==> src/rtl/reset_seq_pkg.sv <==
// reset_seq_pkg: sequencer state encoding and reset-cause codes.
package reset_seq_pkg;
  typedef enum logic [1:0] {ST_ASSERT, ST_RELEASE, ST_RUN} state_t;
  localparam logic [1:0] CAUSE_WDOG = 2'b00;
  localparam logic [1:0] CAUSE_POR  = 2'b01;
  localparam logic [1:0] CAUSE_EXT  = 2'b10;
  localparam logic [1:0] CAUSE_SW   = 2'b11;
endpackage

==> src/rtl/reset_seq_if.sv <==
// reset_seq_if: request inputs and staged reset outputs of reset_seq.
// RESET_SEQ_WDOG_EN adds the wdog_kick request.
interface reset_seq_if #(parameter int NUM_DOM = 4);
  logic ext_rst_req, sw_rst_req, test_mode;
  logic [NUM_DOM-1:0] rst_out_n;
  logic seq_busy, seq_done;
  logic [1:0] rst_cause;
`ifdef RESET_SEQ_WDOG_EN
  logic wdog_kick;
  modport master (output ext_rst_req, sw_rst_req, test_mode, wdog_kick,
                  input rst_out_n, seq_busy, seq_done, rst_cause);
  modport slave (input ext_rst_req, sw_rst_req, test_mode, wdog_kick,
                 output rst_out_n, seq_busy, seq_done, rst_cause);
`else
  modport master (output ext_rst_req, sw_rst_req, test_mode,
                  input rst_out_n, seq_busy, seq_done, rst_cause);
  modport slave (input ext_rst_req, sw_rst_req, test_mode,
                 output rst_out_n, seq_busy, seq_done, rst_cause);
`endif
endinterface

==> src/rtl/reset_seq_filter.sv <==
// rst_req_filter: 2-FF synchroniser plus consecutive-high counter for ext_rst_req.
module rst_req_filter #(
  parameter int FILT_CYC = 8
) (
  input  logic clk,
  input  logic rst_async,
  input  logic req,
  output logic ext_hit
);
  localparam int FW = $clog2(FILT_CYC + 1);
  logic s1_q, s2_q;
  logic [FW-1:0] cnt_q, cnt_d;
  always_comb cnt_d = !s2_q ? '0 : (cnt_q == FW'(FILT_CYC)) ? cnt_q : cnt_q + 1'b1;
  always_ff @(posedge clk or posedge rst_async)
    if (rst_async) begin
      s1_q  <= 1'b0;
      s2_q  <= 1'b0;
      cnt_q <= '0;
    end else begin
      s1_q  <= req;
      s2_q  <= s1_q;
      cnt_q <= cnt_d;
    end
  assign ext_hit = cnt_q == FW'(FILT_CYC);
endmodule

==> src/rtl/reset_seq.sv <==
// reset_seq: staged per-domain reset release with ext/sw reset requests and cause tracking.
// RESET_SEQ_WDOG_EN adds a watchdog that restarts the sequence when not kicked in RUN.
module reset_seq import reset_seq_pkg::*; #(
  parameter int NUM_DOM   = 4,
  parameter int STAGE_CYC = 16,
  parameter int FILT_CYC  = 8
`ifdef RESET_SEQ_WDOG_EN
  , parameter int WDOG_CYC = 1024
`endif
) (
  input logic        clk,
  input logic        rst_async,
  reset_seq_if.slave bus
);
  localparam int CW = $clog2(STAGE_CYC);
  localparam int IW = $clog2(NUM_DOM + 1);
  localparam logic [NUM_DOM-1:0] ONE = NUM_DOM'(1);
  state_t state_q, state_d;
  logic [CW-1:0] cnt_q, cnt_d;
  logic [IW-1:0] idx_q, idx_d;
  logic [NUM_DOM-1:0] rout_q, rout_d;
  logic [1:0] cause_q, cause_d;
  logic done_q, done_d;
  logic ext_hit, wdog_fire, restart, last;
  rst_req_filter #(.FILT_CYC(FILT_CYC)) u_filt (
    .clk(clk), .rst_async(rst_async), .req(bus.ext_rst_req), .ext_hit(ext_hit)
  );
`ifdef RESET_SEQ_WDOG_EN
  localparam int WW = $clog2(WDOG_CYC);
  logic [WW-1:0] wcnt_q, wcnt_d;
  assign wdog_fire = state_q == ST_RUN && wcnt_q == WW'(WDOG_CYC - 1) && !bus.wdog_kick;
  always_comb wcnt_d = (state_q != ST_RUN || bus.wdog_kick || wdog_fire) ? '0 : wcnt_q + 1'b1;
  always_ff @(posedge clk or posedge rst_async)
    if (rst_async) wcnt_q <= '0;
    else wcnt_q <= wcnt_d;
`else
  assign wdog_fire = 1'b0;
`endif
  assign restart = ext_hit || wdog_fire || (bus.sw_rst_req && state_q == ST_RUN);
  assign last = idx_q == IW'(NUM_DOM - 1);
  // ASSERT holds idx=0, so the end of the initial hold releases domain 0 like any later stage
  always_comb begin
    state_d = state_q;
    cnt_d   = cnt_q + 1'b1;
    idx_d   = idx_q;
    rout_d  = rout_q;
    cause_d = cause_q;
    done_d  = 1'b0;
    if (restart) begin
      state_d = ST_ASSERT;
      cnt_d   = '0;
      idx_d   = '0;
      rout_d  = '0;
      cause_d = ext_hit ? CAUSE_EXT : wdog_fire ? CAUSE_WDOG : CAUSE_SW;
    end else if (state_q == ST_RUN) begin
      cnt_d = '0;
    end else if (cnt_q == CW'(STAGE_CYC - 1)) begin
      cnt_d   = '0;
      rout_d  = rout_q | (ONE << idx_q);
      idx_d   = idx_q + 1'b1;
      state_d = last ? ST_RUN : ST_RELEASE;
      done_d  = last;
    end
  end
  always_ff @(posedge clk or posedge rst_async)
    if (rst_async) begin
      state_q <= ST_ASSERT;
      cnt_q   <= '0;
      idx_q   <= '0;
      rout_q  <= '0;
      cause_q <= CAUSE_POR;
      done_q  <= 1'b0;
    end else begin
      state_q <= state_d;
      cnt_q   <= cnt_d;
      idx_q   <= idx_d;
      rout_q  <= rout_d;
      cause_q <= cause_d;
      done_q  <= done_d;
    end
  assign bus.rst_out_n = bus.test_mode ? {NUM_DOM{~rst_async}} : rout_q;
  assign bus.seq_busy  = state_q != ST_RUN;
  assign bus.seq_done  = done_q;
  assign bus.rst_cause = cause_q;
endmodule

==> src/flat_wrapper.sv <==
// flat-port wrapper written by rule: the top's interface ports become plain ports
module reset_seq_flat import reset_seq_pkg::*;
#(
  parameter int NUM_DOM   = 4,
  parameter int STAGE_CYC = 16,
  parameter int FILT_CYC  = 8

)
  (clk, rst_async, bus_ext_rst_req, bus_sw_rst_req, bus_test_mode, bus_rst_out_n, bus_seq_busy, bus_seq_done, bus_rst_cause);
  reset_seq_if #(.NUM_DOM(NUM_DOM)) bus_i ();
  input logic clk;
  input logic rst_async;
  input wire logic [$bits(bus_i.ext_rst_req)-1:0] bus_ext_rst_req;
  input wire logic [$bits(bus_i.sw_rst_req)-1:0] bus_sw_rst_req;
  input wire logic [$bits(bus_i.test_mode)-1:0] bus_test_mode;
  output wire logic [$bits(bus_i.rst_out_n)-1:0] bus_rst_out_n;
  output wire logic [$bits(bus_i.seq_busy)-1:0] bus_seq_busy;
  output wire logic [$bits(bus_i.seq_done)-1:0] bus_seq_done;
  output wire logic [$bits(bus_i.rst_cause)-1:0] bus_rst_cause;
  assign bus_i.ext_rst_req = bus_ext_rst_req;
  assign bus_i.sw_rst_req = bus_sw_rst_req;
  assign bus_i.test_mode = bus_test_mode;
  assign bus_rst_out_n = bus_i.rst_out_n;
  assign bus_seq_busy = bus_i.seq_busy;
  assign bus_seq_done = bus_i.seq_done;
  assign bus_rst_cause = bus_i.rst_cause;
  reset_seq #(.NUM_DOM(NUM_DOM), .STAGE_CYC(STAGE_CYC), .FILT_CYC(FILT_CYC)) u_core (.clk(clk), .rst_async(rst_async), .bus(bus_i));
endmodule
==> config.mk <==
export PLATFORM = asap7
export DESIGN_NAME = reset_seq_flat
export DESIGN_NICKNAME = d
export VERILOG_FILES = /design/src/rtl/reset_seq_pkg.sv /design/src/rtl/reset_seq_if.sv /design/src/rtl/reset_seq_filter.sv /design/src/rtl/reset_seq.sv /design/src/flat_wrapper.sv
export SDC_FILE = /design/constraint.sdc
export NUM_CORES = 1
export LEC_CHECK = 0
export BUFFER_PORTS_ARGS = -buffer_cell BUFx2_ASAP7_75t_R
export CORE_MARGIN = 2.5
export CORE_UTILIZATION = 40
export CORNER = BC
export DETAILED_ROUTE_END_ITERATION = 8
export MAX_ROUTING_LAYER = M5
export SYNTH_ARGS = -nofsm -noshare
export SYNTH_HDL_FRONTEND = slang
export SYNTH_SLANG_ARGS = --single-unit
==> constraint.sdc <==
# times in ps, capacitances in fF
create_clock -name clk -period 178 [get_ports clk]
set_clock_uncertainty 10 [all_clocks]
set_input_delay 53.4 -clock clk [delete_from_list [all_inputs] [get_ports clk]]
set_output_delay 53.4 -clock clk [all_outputs]
set_load 2 [all_outputs]
Word level (Yosys, flattened, before mapping)
Index checks and enable logic that the tools add are counted.

word-level totals
  bits in registers = 22
  output and inout bits = 8

cells by class
  add/subtract/negate cells = 3
  equal/unequal tests = 7
  shift operators = 1
  multiplexer cells = 20
  bitwise logic cells = 2
  reduce and logical (&&, ||, !) cells = 4

operator list
  operator               count
  $mux W4                9
  $mux W3                3
  $add A4 B1 Y4 const B  2
  $eq A4 B4 Y1 const B   2
  $mux W2                4
  $mux W1                4
  $ne A2 B2 Y1 const B   2
  $or A4 B4 Y4           1
  $shl A1 B3 Y4 const A  1
  $add A3 B1 Y3 const B  1
  $eq A3 B2 Y1 const B   1
  $eq A2 B2 Y1 const B   1
  $ne A2 B1 Y1 const B   1
  $reduce_and A2 Y1      1
  $reduce_bool A2 Y1     1
  $logic_and A1 B1 Y1    1
  $logic_or A1 B1 Y1     1
  $not A1 Y1             1

Logic depth before layout (Yosys ltp)
Gate-level depths: netlist of run 1.

  depth after elaboration = 5
  mapped depth = 5

By module
Synthesis of run 1 repeated with hierarchy kept, for this count alone.

second synthesis, totals
  cells, all modules = 104
  area total of the unflattened synthesis = 15.615 µm²

modules (own cells, without submodules)
  module          times used  cells an instance  area an instance (µm²)  seq. area each (µm²)
  reset_seq       1           83                 11.926                  6.065
  rst_req_filter  1           21                 3.689                   2.274

Least setup slack after synthesis of run 1
No wires, ideal clock.

  kind = reg-to-reg
  start point = register u_core.u_filt.cnt_q[0]
  end point = register u_core.idx_q[2]
  data arrival time = 148.6 ps
  setup slack = 4.6 ps
  stages on the path, launching flop included = 6
  clock period less this slack = 173.4 ps
  cells stage by stage = DFFASRHQNx1 AND2x4 AO32x1 BUFx6f NOR2x2 AO221x2

on the way
  cells in the longest elaborated chain, start to end = 4
  elaborated cells between the ends (all ways) = 6
  classes of those cells = 2 x eq/ne; 1 x mux; 3 x reduce/logical

RTL lines
  element                                                              RTL line                text
  start, declared                                                      reset_seq_filter.sv:12  logic [FW-1:0] cnt_q, cnt_d;
  start signal, assigned                                               reset_seq_filter.sv:22  cnt_q <= cnt_d;
  $eq A4 B4 Y1 *                                                       reset_seq_filter.sv:24  assign ext_hit = cnt_q == FW'(FILT_CYC);
  $logic_or A1 B1 Y1 *                                                 reset_seq.sv:39         assign restart = ext_hit || wdog_fire || (bus.sw_rst_req && state_q == ST_RUN);
  $ne A2 B1 Y1 (no line) / $reduce_bool A2 Y1 (equally long branches)  --
  $reduce_and A2 Y1 (no line)                                          --
  end signal, assigned                                                 reset_seq.sv:76         idx_q <= idx_d;
  end, declared                                                        reset_seq.sv:20         logic [IW-1:0] idx_q, idx_d;

Every way passes the cells marked *; elsewhere a longest branch is shown, timed or not.
A chain may end at the register's enable or synchronous reset.

Worst setup path after layout of run 1
  start point = register u_core.state_q[1]
  end point = output port bus_seq_busy

on the way
  cells in the longest elaborated chain, start to end = 1

RTL lines
  element                 RTL line            text
  start, declared         reset_seq.sv:18     state_t state_q, state_d;
  start signal, assigned  reset_seq.sv:74     state_q <= state_d;
  $ne A2 B2 Y1            reset_seq.sv:82     assign bus.seq_busy = state_q != ST_RUN;
  end, declared           flat_wrapper.sv:17  output wire logic [$bits(bus_i.seq_busy)-1:0] bus_seq_busy;

No other way between the ends.

==> results of run 1 <==
==> area by class of cell <==
type,instances,area (sq um)
clock buffer,3,0.219
clock inverter,1,0.0729
fill,203,14.5
inverter,20,0.904
multi-input combinational,52,5.69
sequential,22,8.34
tap,42,1.22
tie,22,0.962
timing repair buffer,26,2.36
==> critical path, cell delays in order (launching register included) <==
cell and delay (ps):
DFFASRHQNx1 51, INVx2 11, AND2x4 15, INVx2 5, BUFx6f 11
==> flip-flops by register name (all words and copies together), names as in the netlist <==
name                  cells
u_core.u_filt.cnt_q       4
u_core.cnt_q              4
u_core.u_filt.s2_q        1
u_core.rout_q             4
u_core.bus.seq_done       1
u_core.u_filt.s1_q        1
u_core.bus.rst_cause      2
u_core.idx_q              3
u_core.state_q            2
==> cell usage in the layout, fill, tap and decap left out, types with 4 or more instances in the layout <==
cell          n
OA21x2        5
AO32x1        4
DFFASRHQNx1  22
AND3x1        5
AO21x1        4
BUFx2         9
TIEHIx1      22
NOR2x1        5
NAND2x1       5
AND2x2        6
INVx1        18
BUFx3        17
==> cells by family after synthesis <==
kind of cell           after synthesis  share of synthesized area, %
AND/OR/NAND/NOR                     29                          19.2
flip-flops                          22                          55.5
buffers and inverters               21                          6.79
AO/OA/AOI/OAI                       20                          15.0
XOR/XNOR                             3                          3.20
other                                1                         0.291
==> metrics by stage <==
stage / utilization, % / total power, mW
floorplan: - / 0.516
global placement: 55.2 / 0.586
detailed placement: 55.2 / 0.592
CTS: 57.2 / 0.697
global route: 57.7 / 0.725
finish: 57.7 / 0.695
==> power breakdown <==
part / total (mW) / internal (mW) / switching [mW]
logic: 0.325 / 0.179 / 0.146
clock network: 0.0863 / 0.0263 / 0.0601
registers: 0.284 / 0.246 / 0.0374
total: 0.695 / 0.452 / 0.243
==> worst min-delay path by stage <==
stage	startpoint	end	slack (ps)	depth (start not counted)
floorplan	u_core.u_filt.s1_q	u_core.u_filt.s2_q	21	1
global placement	u_core.u_filt.s1_q	u_core.u_filt.s2_q	22	1
detailed placement	u_core.u_filt.s1_q	u_core.u_filt.s2_q	23	1
CTS	bus_ext_rst_req	u_core.u_filt.s1_q	3	1
global route	bus_ext_rst_req	u_core.u_filt.s1_q	0.3	1
finish	bus_ext_rst_req	u_core.u_filt.s1_q	4	1
==> timing repair <==
item | CTS | global route
setup buffers | 3 | 0
pin swaps | 2 | 2
gates resized for setup | 7 | 4
endpoints found under the setup margin | 5 | 6
==> routing by layer <==
metal / vias up / GRT usage [%]
M1: 390 / -
M6: 0 / -
M4: 9 / 1.14
M3: 47 / 5.83
M7: - / -
M2: 563 / 6.17
M5: 0 / 0.961
==> metrics.txt, run 1 <==
status complete, but fails checks; failing checks setup timing; #FFs+latches synth 22; setup_tns -28.9 ps; Clk Latency, worst-skew pair 36 ps; TritonCTS Buffers 3; setup ws final -15.4 ps; number of diodes 0; Worst-path clk slew 29 ps; Worst setup startpoint u_core.state_q[1]; synth cell count leaders DFFASRHQNx1, INVx1, AND2x2; total grt overflow 0; Tot GR Track Use 3.79%; placed cells 181; top_reg_cell synth DFFASRHQNx1; critical path required time 115 ps; routed len/inst 1.44 microns; DR iter-0 viols 33; cts hold-fix bufs 0; final slew viol count 0; initial core utilization 43.8%; critical-path maximum fanout 3; Max Cap Violations 0; FF-to-FF setup slack 7 ps; top-area cell type share of the netlist area 55.5%; Hold Path Class input port to flip-flop; post-synthesis sequential area ratio 55.5%; WS Path Type flip-flop to primary output; Place WS 0.0869 ps; Syn-to-layout area delta 31.5%; die width 11.1 microns; I/O Buffers 12; M4 WL post-DR 19 microns; Core ar. 34.3 sq um; CP endpoint bus_seq_busy; cell chosen for the clock root BUFx2; via count 1009; Worst setup SP type flip-flop; pin count of the biggest net entering global routing 14; DRC 0; Final Cycle Share 109%; Synth area leaders DFFASRHQNx1, INVx1, AND2x2; Setup Viol. Count Final 5; die footprint 124 sq um; worst r2r dst u_core.rout_q[0]; Hold Worst Slack 3.54 ps; worst reg2reg startpoint u_core.u_filt.cnt_q[0]; Worst setup EP type primary output; Syn Inst Count 96; min Tclk post-route 193 ps; placer congestion estimate 0.518; VDD IR-drop max 6330 uV; final hold violations 0; Final Non-Filler Cells 188; Worst Path Arrival 130 ps; worst relative slew slack 77.8%; measured slew at the worst slew-check pin 71.0 ps; TritonCTS clock tree done; RSZ-0062 raised after global routing true; cell accounting for the most synthesized area DFFASRHQNx1; synthesis warning total 1; synthesized area per cell 0.157 sq um; Top Metal Used M5; vias per cell 5.37; Netlist cell types 24; static leakage 9.77 nW; Cell Rows 21; Reg2Reg Depth 4; vias in the first global route 962; H-tree levels 1; I/O Pins 13; placed cell area 18.9 sq um; hpwl dp 216 microns; Die H 11.1 microns; PD cells 35200 nW/um^2; design area 19.8 sq um; final wirelength 271 microns; synthesized area 15.0 sq um; Initial DRT Pass Iterations 2; fin nets 152; Max Root-Sink Buffers 2; routed length on M2 112 microns; global-route wire length before repair 459 microns; count leader, synth DFFASRHQNx1; clock sinks 22; share of layout cells above drive strength 1 37.0%; antenna-violating nets left 0; Async S/R FF share, synth 100%; max frequency 5170 MHz; M3 wire len 131 microns
Note: power is estimated with default switching activity, not from simulation.
==> inputs of run 2 (changes only) <==
--- a/config.mk
+++ b/config.mk
@@ -5,9 +5,9 @@
 export SDC_FILE = /design/constraint.sdc
 export NUM_CORES = 1
 export LEC_CHECK = 0
-export BUFFER_PORTS_ARGS = -buffer_cell BUFx2_ASAP7_75t_R
+export BUFFER_PORTS_ARGS = -buffer_cell BUFx3_ASAP7_75t_R
 export CORE_MARGIN = 2.5
-export CORE_UTILIZATION = 40
+export CORE_UTILIZATION = 31
 export CORNER = BC
 export DETAILED_ROUTE_END_ITERATION = 8
 export MAX_ROUTING_LAYER = M5
==> metrics.txt, run 2 (synthesis results as in run 1) <==
status complete, but fails checks; failing checks setup timing; critical path required time 115 ps; Core ar. 46.7 sq um; global-route wire length before repair 422 microns; Worst path max stage delay 49 ps; hpwl dp 211 microns; Clk Latency, worst-skew pair 35 ps; via count 990; hold_sp bus_ext_rst_req; min Tclk post-route 191 ps; CP max-delay cell DFFASRHQNx1; max frequency 5250 MHz; measured slew at the worst slew-check pin 51.3 ps; Pwr Total 0.706 mW; Initial DRT Pass Iterations 2; DR iter-0 viols 13; M3 wire len 128 microns; CP dominant cell by count INVx2; CP top delay family flip-flops; setup ws final -12.6 ps; Buf+Inv Stages, Crit Path 3; vias per cell 5.08; I/O Buffers 12; share of layout cells above drive strength 1 36.6%; static leakage 9.61 nW; Cell Rows 25; FF-to-FF setup slack 6 ps; die footprint 143 sq um; number of diodes 0; antenna-violating nets left 0; fin nets 151; VDD IR-drop max 5970 uV; final wirelength 266 microns; pin count of the biggest net entering global routing 17; Worst setup EP type primary output; Hold Path Depth 1; worst r2r dst u_core.idx_q[1]; vias in the first global route 888; Final Cycle Share 107%; I/O Pins 13; critical-path maximum fanout 3; routed len/inst 1.36 microns; M4 WL post-DR 19 microns; worst relative slew slack 84.0%; total grt overflow 0; cell chosen for the clock root BUFx2; Syn-to-layout area delta 32.6%; Worst-path clk slew 27 ps; WHS Endpoint u_core.u_filt.s1_q; Tot GR Track Use 3.04%; Worst Path Arrival 127 ps; H-tree levels 1; RSZ-0062 raised after global routing true; clock sinks 22; Max Root-Sink Buffers 2; cell-by-cell trace of the critical path INVx2, AND2x4, INVx2, BUFx3; PD cells 35400 nW/um^2; Max Cap Violations 0; cts hold-fix bufs 0; biggest regs u_core.cnt_q x4, u_core.rout_q x4, u_core.u_filt.cnt_q x4; Setup Viol. Count Final 5; worst reg2reg startpoint u_core.cnt_q[3]; commonest non-fill, non-tap cell in the layout BUFx3; WS Path Type flip-flop to primary output; Hold Path Class input port to flip-flop; placer congestion estimate 0.510; Worst setup SP type flip-flop; Top Metal Used M5; Die H 12.0 microns; Reg2Reg Depth 4; routed length on M2 113 microns; initial core utilization 32.2%; die width 12.0 microns; TritonCTS Buffers 3; Place WS 3.90 ps; Final Non-Filler Cells 195; DRC 0; placed cells 188; TritonCTS clock tree done; commonest non-fill, non-tap cells in the layout BUFx3, DFFASRHQNx1, TIEHIx1; final slew viol count 0; final hold violations 0
## run 2: changes by cell type in the layout (fill, tap and decap cells not counted), sizes merged
cell  delta
INV      -1
## run 2: final cells by class
type	instances	area (sq um)
Multi-Input combinational cell	52	5.69
Sequential cell	22	8.34
Inverter	20	0.904
Timing Repair Buffer	25	2.19
Fill cell	243	26.7
Tie cell	22	0.962
Clock buffer	4	0.394
Tap cell	50	1.46
## run 2: power by group
| group | switching (mW) | leakage, nW | internal (mW) | total, mW |
|---|---|---|---|---|
| Clock | 0.0572 | 0.283 | 0.0483 | 0.105 |
| Combinational | 0.144 | 6.83 | 0.174 | 0.318 |
| Sequential | 0.0362 | 2.49 | 0.246 | 0.283 |
## run 2: what timing repair did
item | in CTS | in global routing
resized for setup | 3 | 0
cloned | 0 | 0
setup buffers | 2 | 1
pin swaps | 0 | 4
setup endpoints to repair | 5 | 5
## run 2: worst max-delay path by stage
stage / startpoint / end / slack, ps / depth (start not counted)
2_1_floorplan: u_core.u_filt.cnt_q[0] / u_core.idx_q[2] / 5 / 5
3_3_place_gp: bus_test_mode / bus_rst_out_n[2] / 5 / 4
3_5_place_dp: bus_test_mode / bus_rst_out_n[0] / 4 / 4
4_1_cts: u_core.state_q[1] / bus_seq_busy / -14 / 4
5_1_grt: u_core.state_q[1] / bus_seq_busy / -17 / 4
6_report: u_core.state_q[1] / bus_seq_busy / -13 / 4
## run 2: routing by layer
metal,track usage (%),vias up
M5,0.439,0
M1,-,388
M3,4.72,32
M6,-,0
M2,5.11,563
M7,-,-
M4,1.03,7
## run 2: through the flow
step / TNS, ps / instance area (sq um) / util (%) / hold WS [ps]
after CTS: -27.6 / 19.8 / 42.5 / 2.92
after global placement: 0 / 19.2 / 41.1 / 21.8
after floorplan: 0 / 16.0 / - / 20.8
after global routing: -47.3 / 19.9 / 42.7 / 1.34
final: -21.7 / 19.9 / 42.7 / 3.52
after detailed placement: 0 / 19.2 / 41.1 / 22.4
==> inputs of run 3 (changes only) <==
--- a/config.mk
+++ b/config.mk
@@ -9,6 +9,7 @@
 export CORE_MARGIN = 2.5
 export CORE_UTILIZATION = 31
 export CORNER = BC
+export CTS_BUF_LIST = BUFx4_ASAP7_75t_R
 export DETAILED_ROUTE_END_ITERATION = 8
 export MAX_ROUTING_LAYER = M5
 export SYNTH_ARGS = -nofsm -noshare
==> metrics.txt, run 3 (synthesis results as in run 1) <==
share of layout cells above drive strength 1 37.0%; Setup Viol. Count Final 5; min Tclk post-route 194 ps; CP max-delay cell DFFASRHQNx1; initial core utilization 32.2%; final hold violations 0; critical path required time 115 ps; Pwr Total 0.703 mW; Initial DRT Pass Iterations 2; measured slew at the worst slew-check pin 51.2 ps; vias in the first global route 893; TritonCTS Buffers 3; register share of total power 40.3%; Power Internal 0.464 mW; Syn-to-layout area delta 32.9%; Worst setup startpoint u_core.state_q[1]; hpwl dp 211 microns; Die H 12.0 microns; antenna-violating nets left 0; placed cell area 19.2 sq um; design area 20.0 sq um; DRC 0; VDD IR-drop max 6350 uV; PD cells 35200 nW/um^2; Worst Path Arrival 130 ps; Max Root-Sink Buffers 2; die footprint 143 sq um; placer congestion estimate 0.510; Gate power share 45.3%; total grt overflow 0; Worst path max stage delay 47 ps; routed len/inst 1.37 microns; max frequency 5170 MHz; Tot GR Track Use 3.06%; via count 988; cell-by-cell trace of the critical path INVx2, AND2x4, INVx2, BUFx3; global-route wire length before repair 426 microns; status complete, but fails checks; final wirelength 268 microns; worst reg2reg startpoint u_core.cnt_q[3]; Worst setup EP type primary output; failing checks setup timing; Final Cycle Share 109%; I/O Pins 13; Clk Latency, worst-skew pair 40 ps; Hold Path Class input port to async pin; biggest regs u_core.cnt_q x4, u_core.rout_q x4, u_core.u_filt.cnt_q x4; critical-path maximum fanout 3; final slew viol count 0; switch share 34.0%; RSZ-0062 raised after global routing true; fin nets 152; cell chosen for the clock root BUFx4; CP dominant cell by count INVx2; static leakage 9.63 nW; commonest non-fill, non-tap cells in the layout BUFx3, DFFASRHQNx1, TIEHIx1; die width 12.0 microns; Cell Rows 25; clock share of power 14.5%; DR iter-0 viols 13; WS Path Type flip-flop to primary output; pin count of the biggest net entering global routing 17; Max Cap Violations 0; clock sinks 22; Worst-path clk slew 18 ps; number of diodes 0; Worst setup SP type flip-flop; setup ws final -15.5 ps; commonest non-fill, non-tap cell in the layout BUFx3; I/O Buffers 12; Core ar. 46.7 sq um; TritonCTS clock tree done; Switch Pwr 0.239 mW; setup_tns -36.9 ps; vias per cell 5.04; H-tree levels 1; worst relative slew slack 84.0%
==> run 3: repair_timing <==
| action | CTS | global route |
|---|---|---|
| hold buffers | 1 | 0 |
| endpoints found under the hold margin | 1 | 0 |
| setup buffers | 2 | 1 |
| setup endpoints to repair | 5 | 5 |
| resized for setup | 3 | 0 |
| pin swaps | 0 | 4 |
==> run 3: final timing paths <==
check	cells after the start	slack [ps]	endpoint
max	4	-16	bus_seq_busy
min	2	10	u_core.bus.seq_done
max reg2reg	4	8	u_core.idx_q[1]
min reg2reg	1	22	u_core.u_filt.s2_q
max in group asynchronous	3	102	u_core.bus.rst_cause[1]
min in group clk	2	12	u_core.u_filt.s1_q
==> run 3: power by group through the flow <==
stage	sequential, mW	clock (mW)	combinational (mW)
floorplan	0.299	0	0.218
global placement	0.286	0	0.300
detailed placement	0.288	0	0.304
CTS	0.284	0.103	0.315
global route	0.287	0.108	0.335
finish	0.283	0.102	0.318
==> run 3: worst max-delay path: cells and delay by family (launching register included) <==
family / cells / cell delay (ps)
buffers and inverters: 3 / 28
AND/OR/NAND/NOR: 1 / 15
flip-flops: 1 / 47
==> run 3: area by class of cell <==
type                            instances  area, sq um
Fill cell                             242         26.7
Sequential cell                        22         8.34
Multi-Input combinational cell         52         5.69
Timing Repair Buffer                   26         2.26
Tap cell                               50         1.46
Tie cell                               22        0.962
Inverter                               20        0.904
Clock buffer                            3        0.306
Clock inverter                          1       0.0583
==> run 3: layer usage <==
metal	share of wire, %	global-route usage [%]	vias to the layer above	wire [microns]
M5	1.9	0.497	0	5
M3	49	4.72	28	131
M2	42	5.13	563	113
M7	0	-	-	0
M6	0	-	0	0
M4	6.7	1.03	7	18
M1	-	-	390	-
==> run 3: through the flow <==
step           setup slack [ps]  hold WS, ps  cells  utilization (%)
6_report                  -15.5         10.4    196             42.8
5_1_grt                   -18.8         11.2    196             42.8
4_1_cts                   -15.9         11.3    195             42.6
3_5_place_dp               3.90         22.4    188             41.1
3_3_place_gp               5.06         21.8    188             41.1
2_1_floorplan              4.57         20.8    117                -
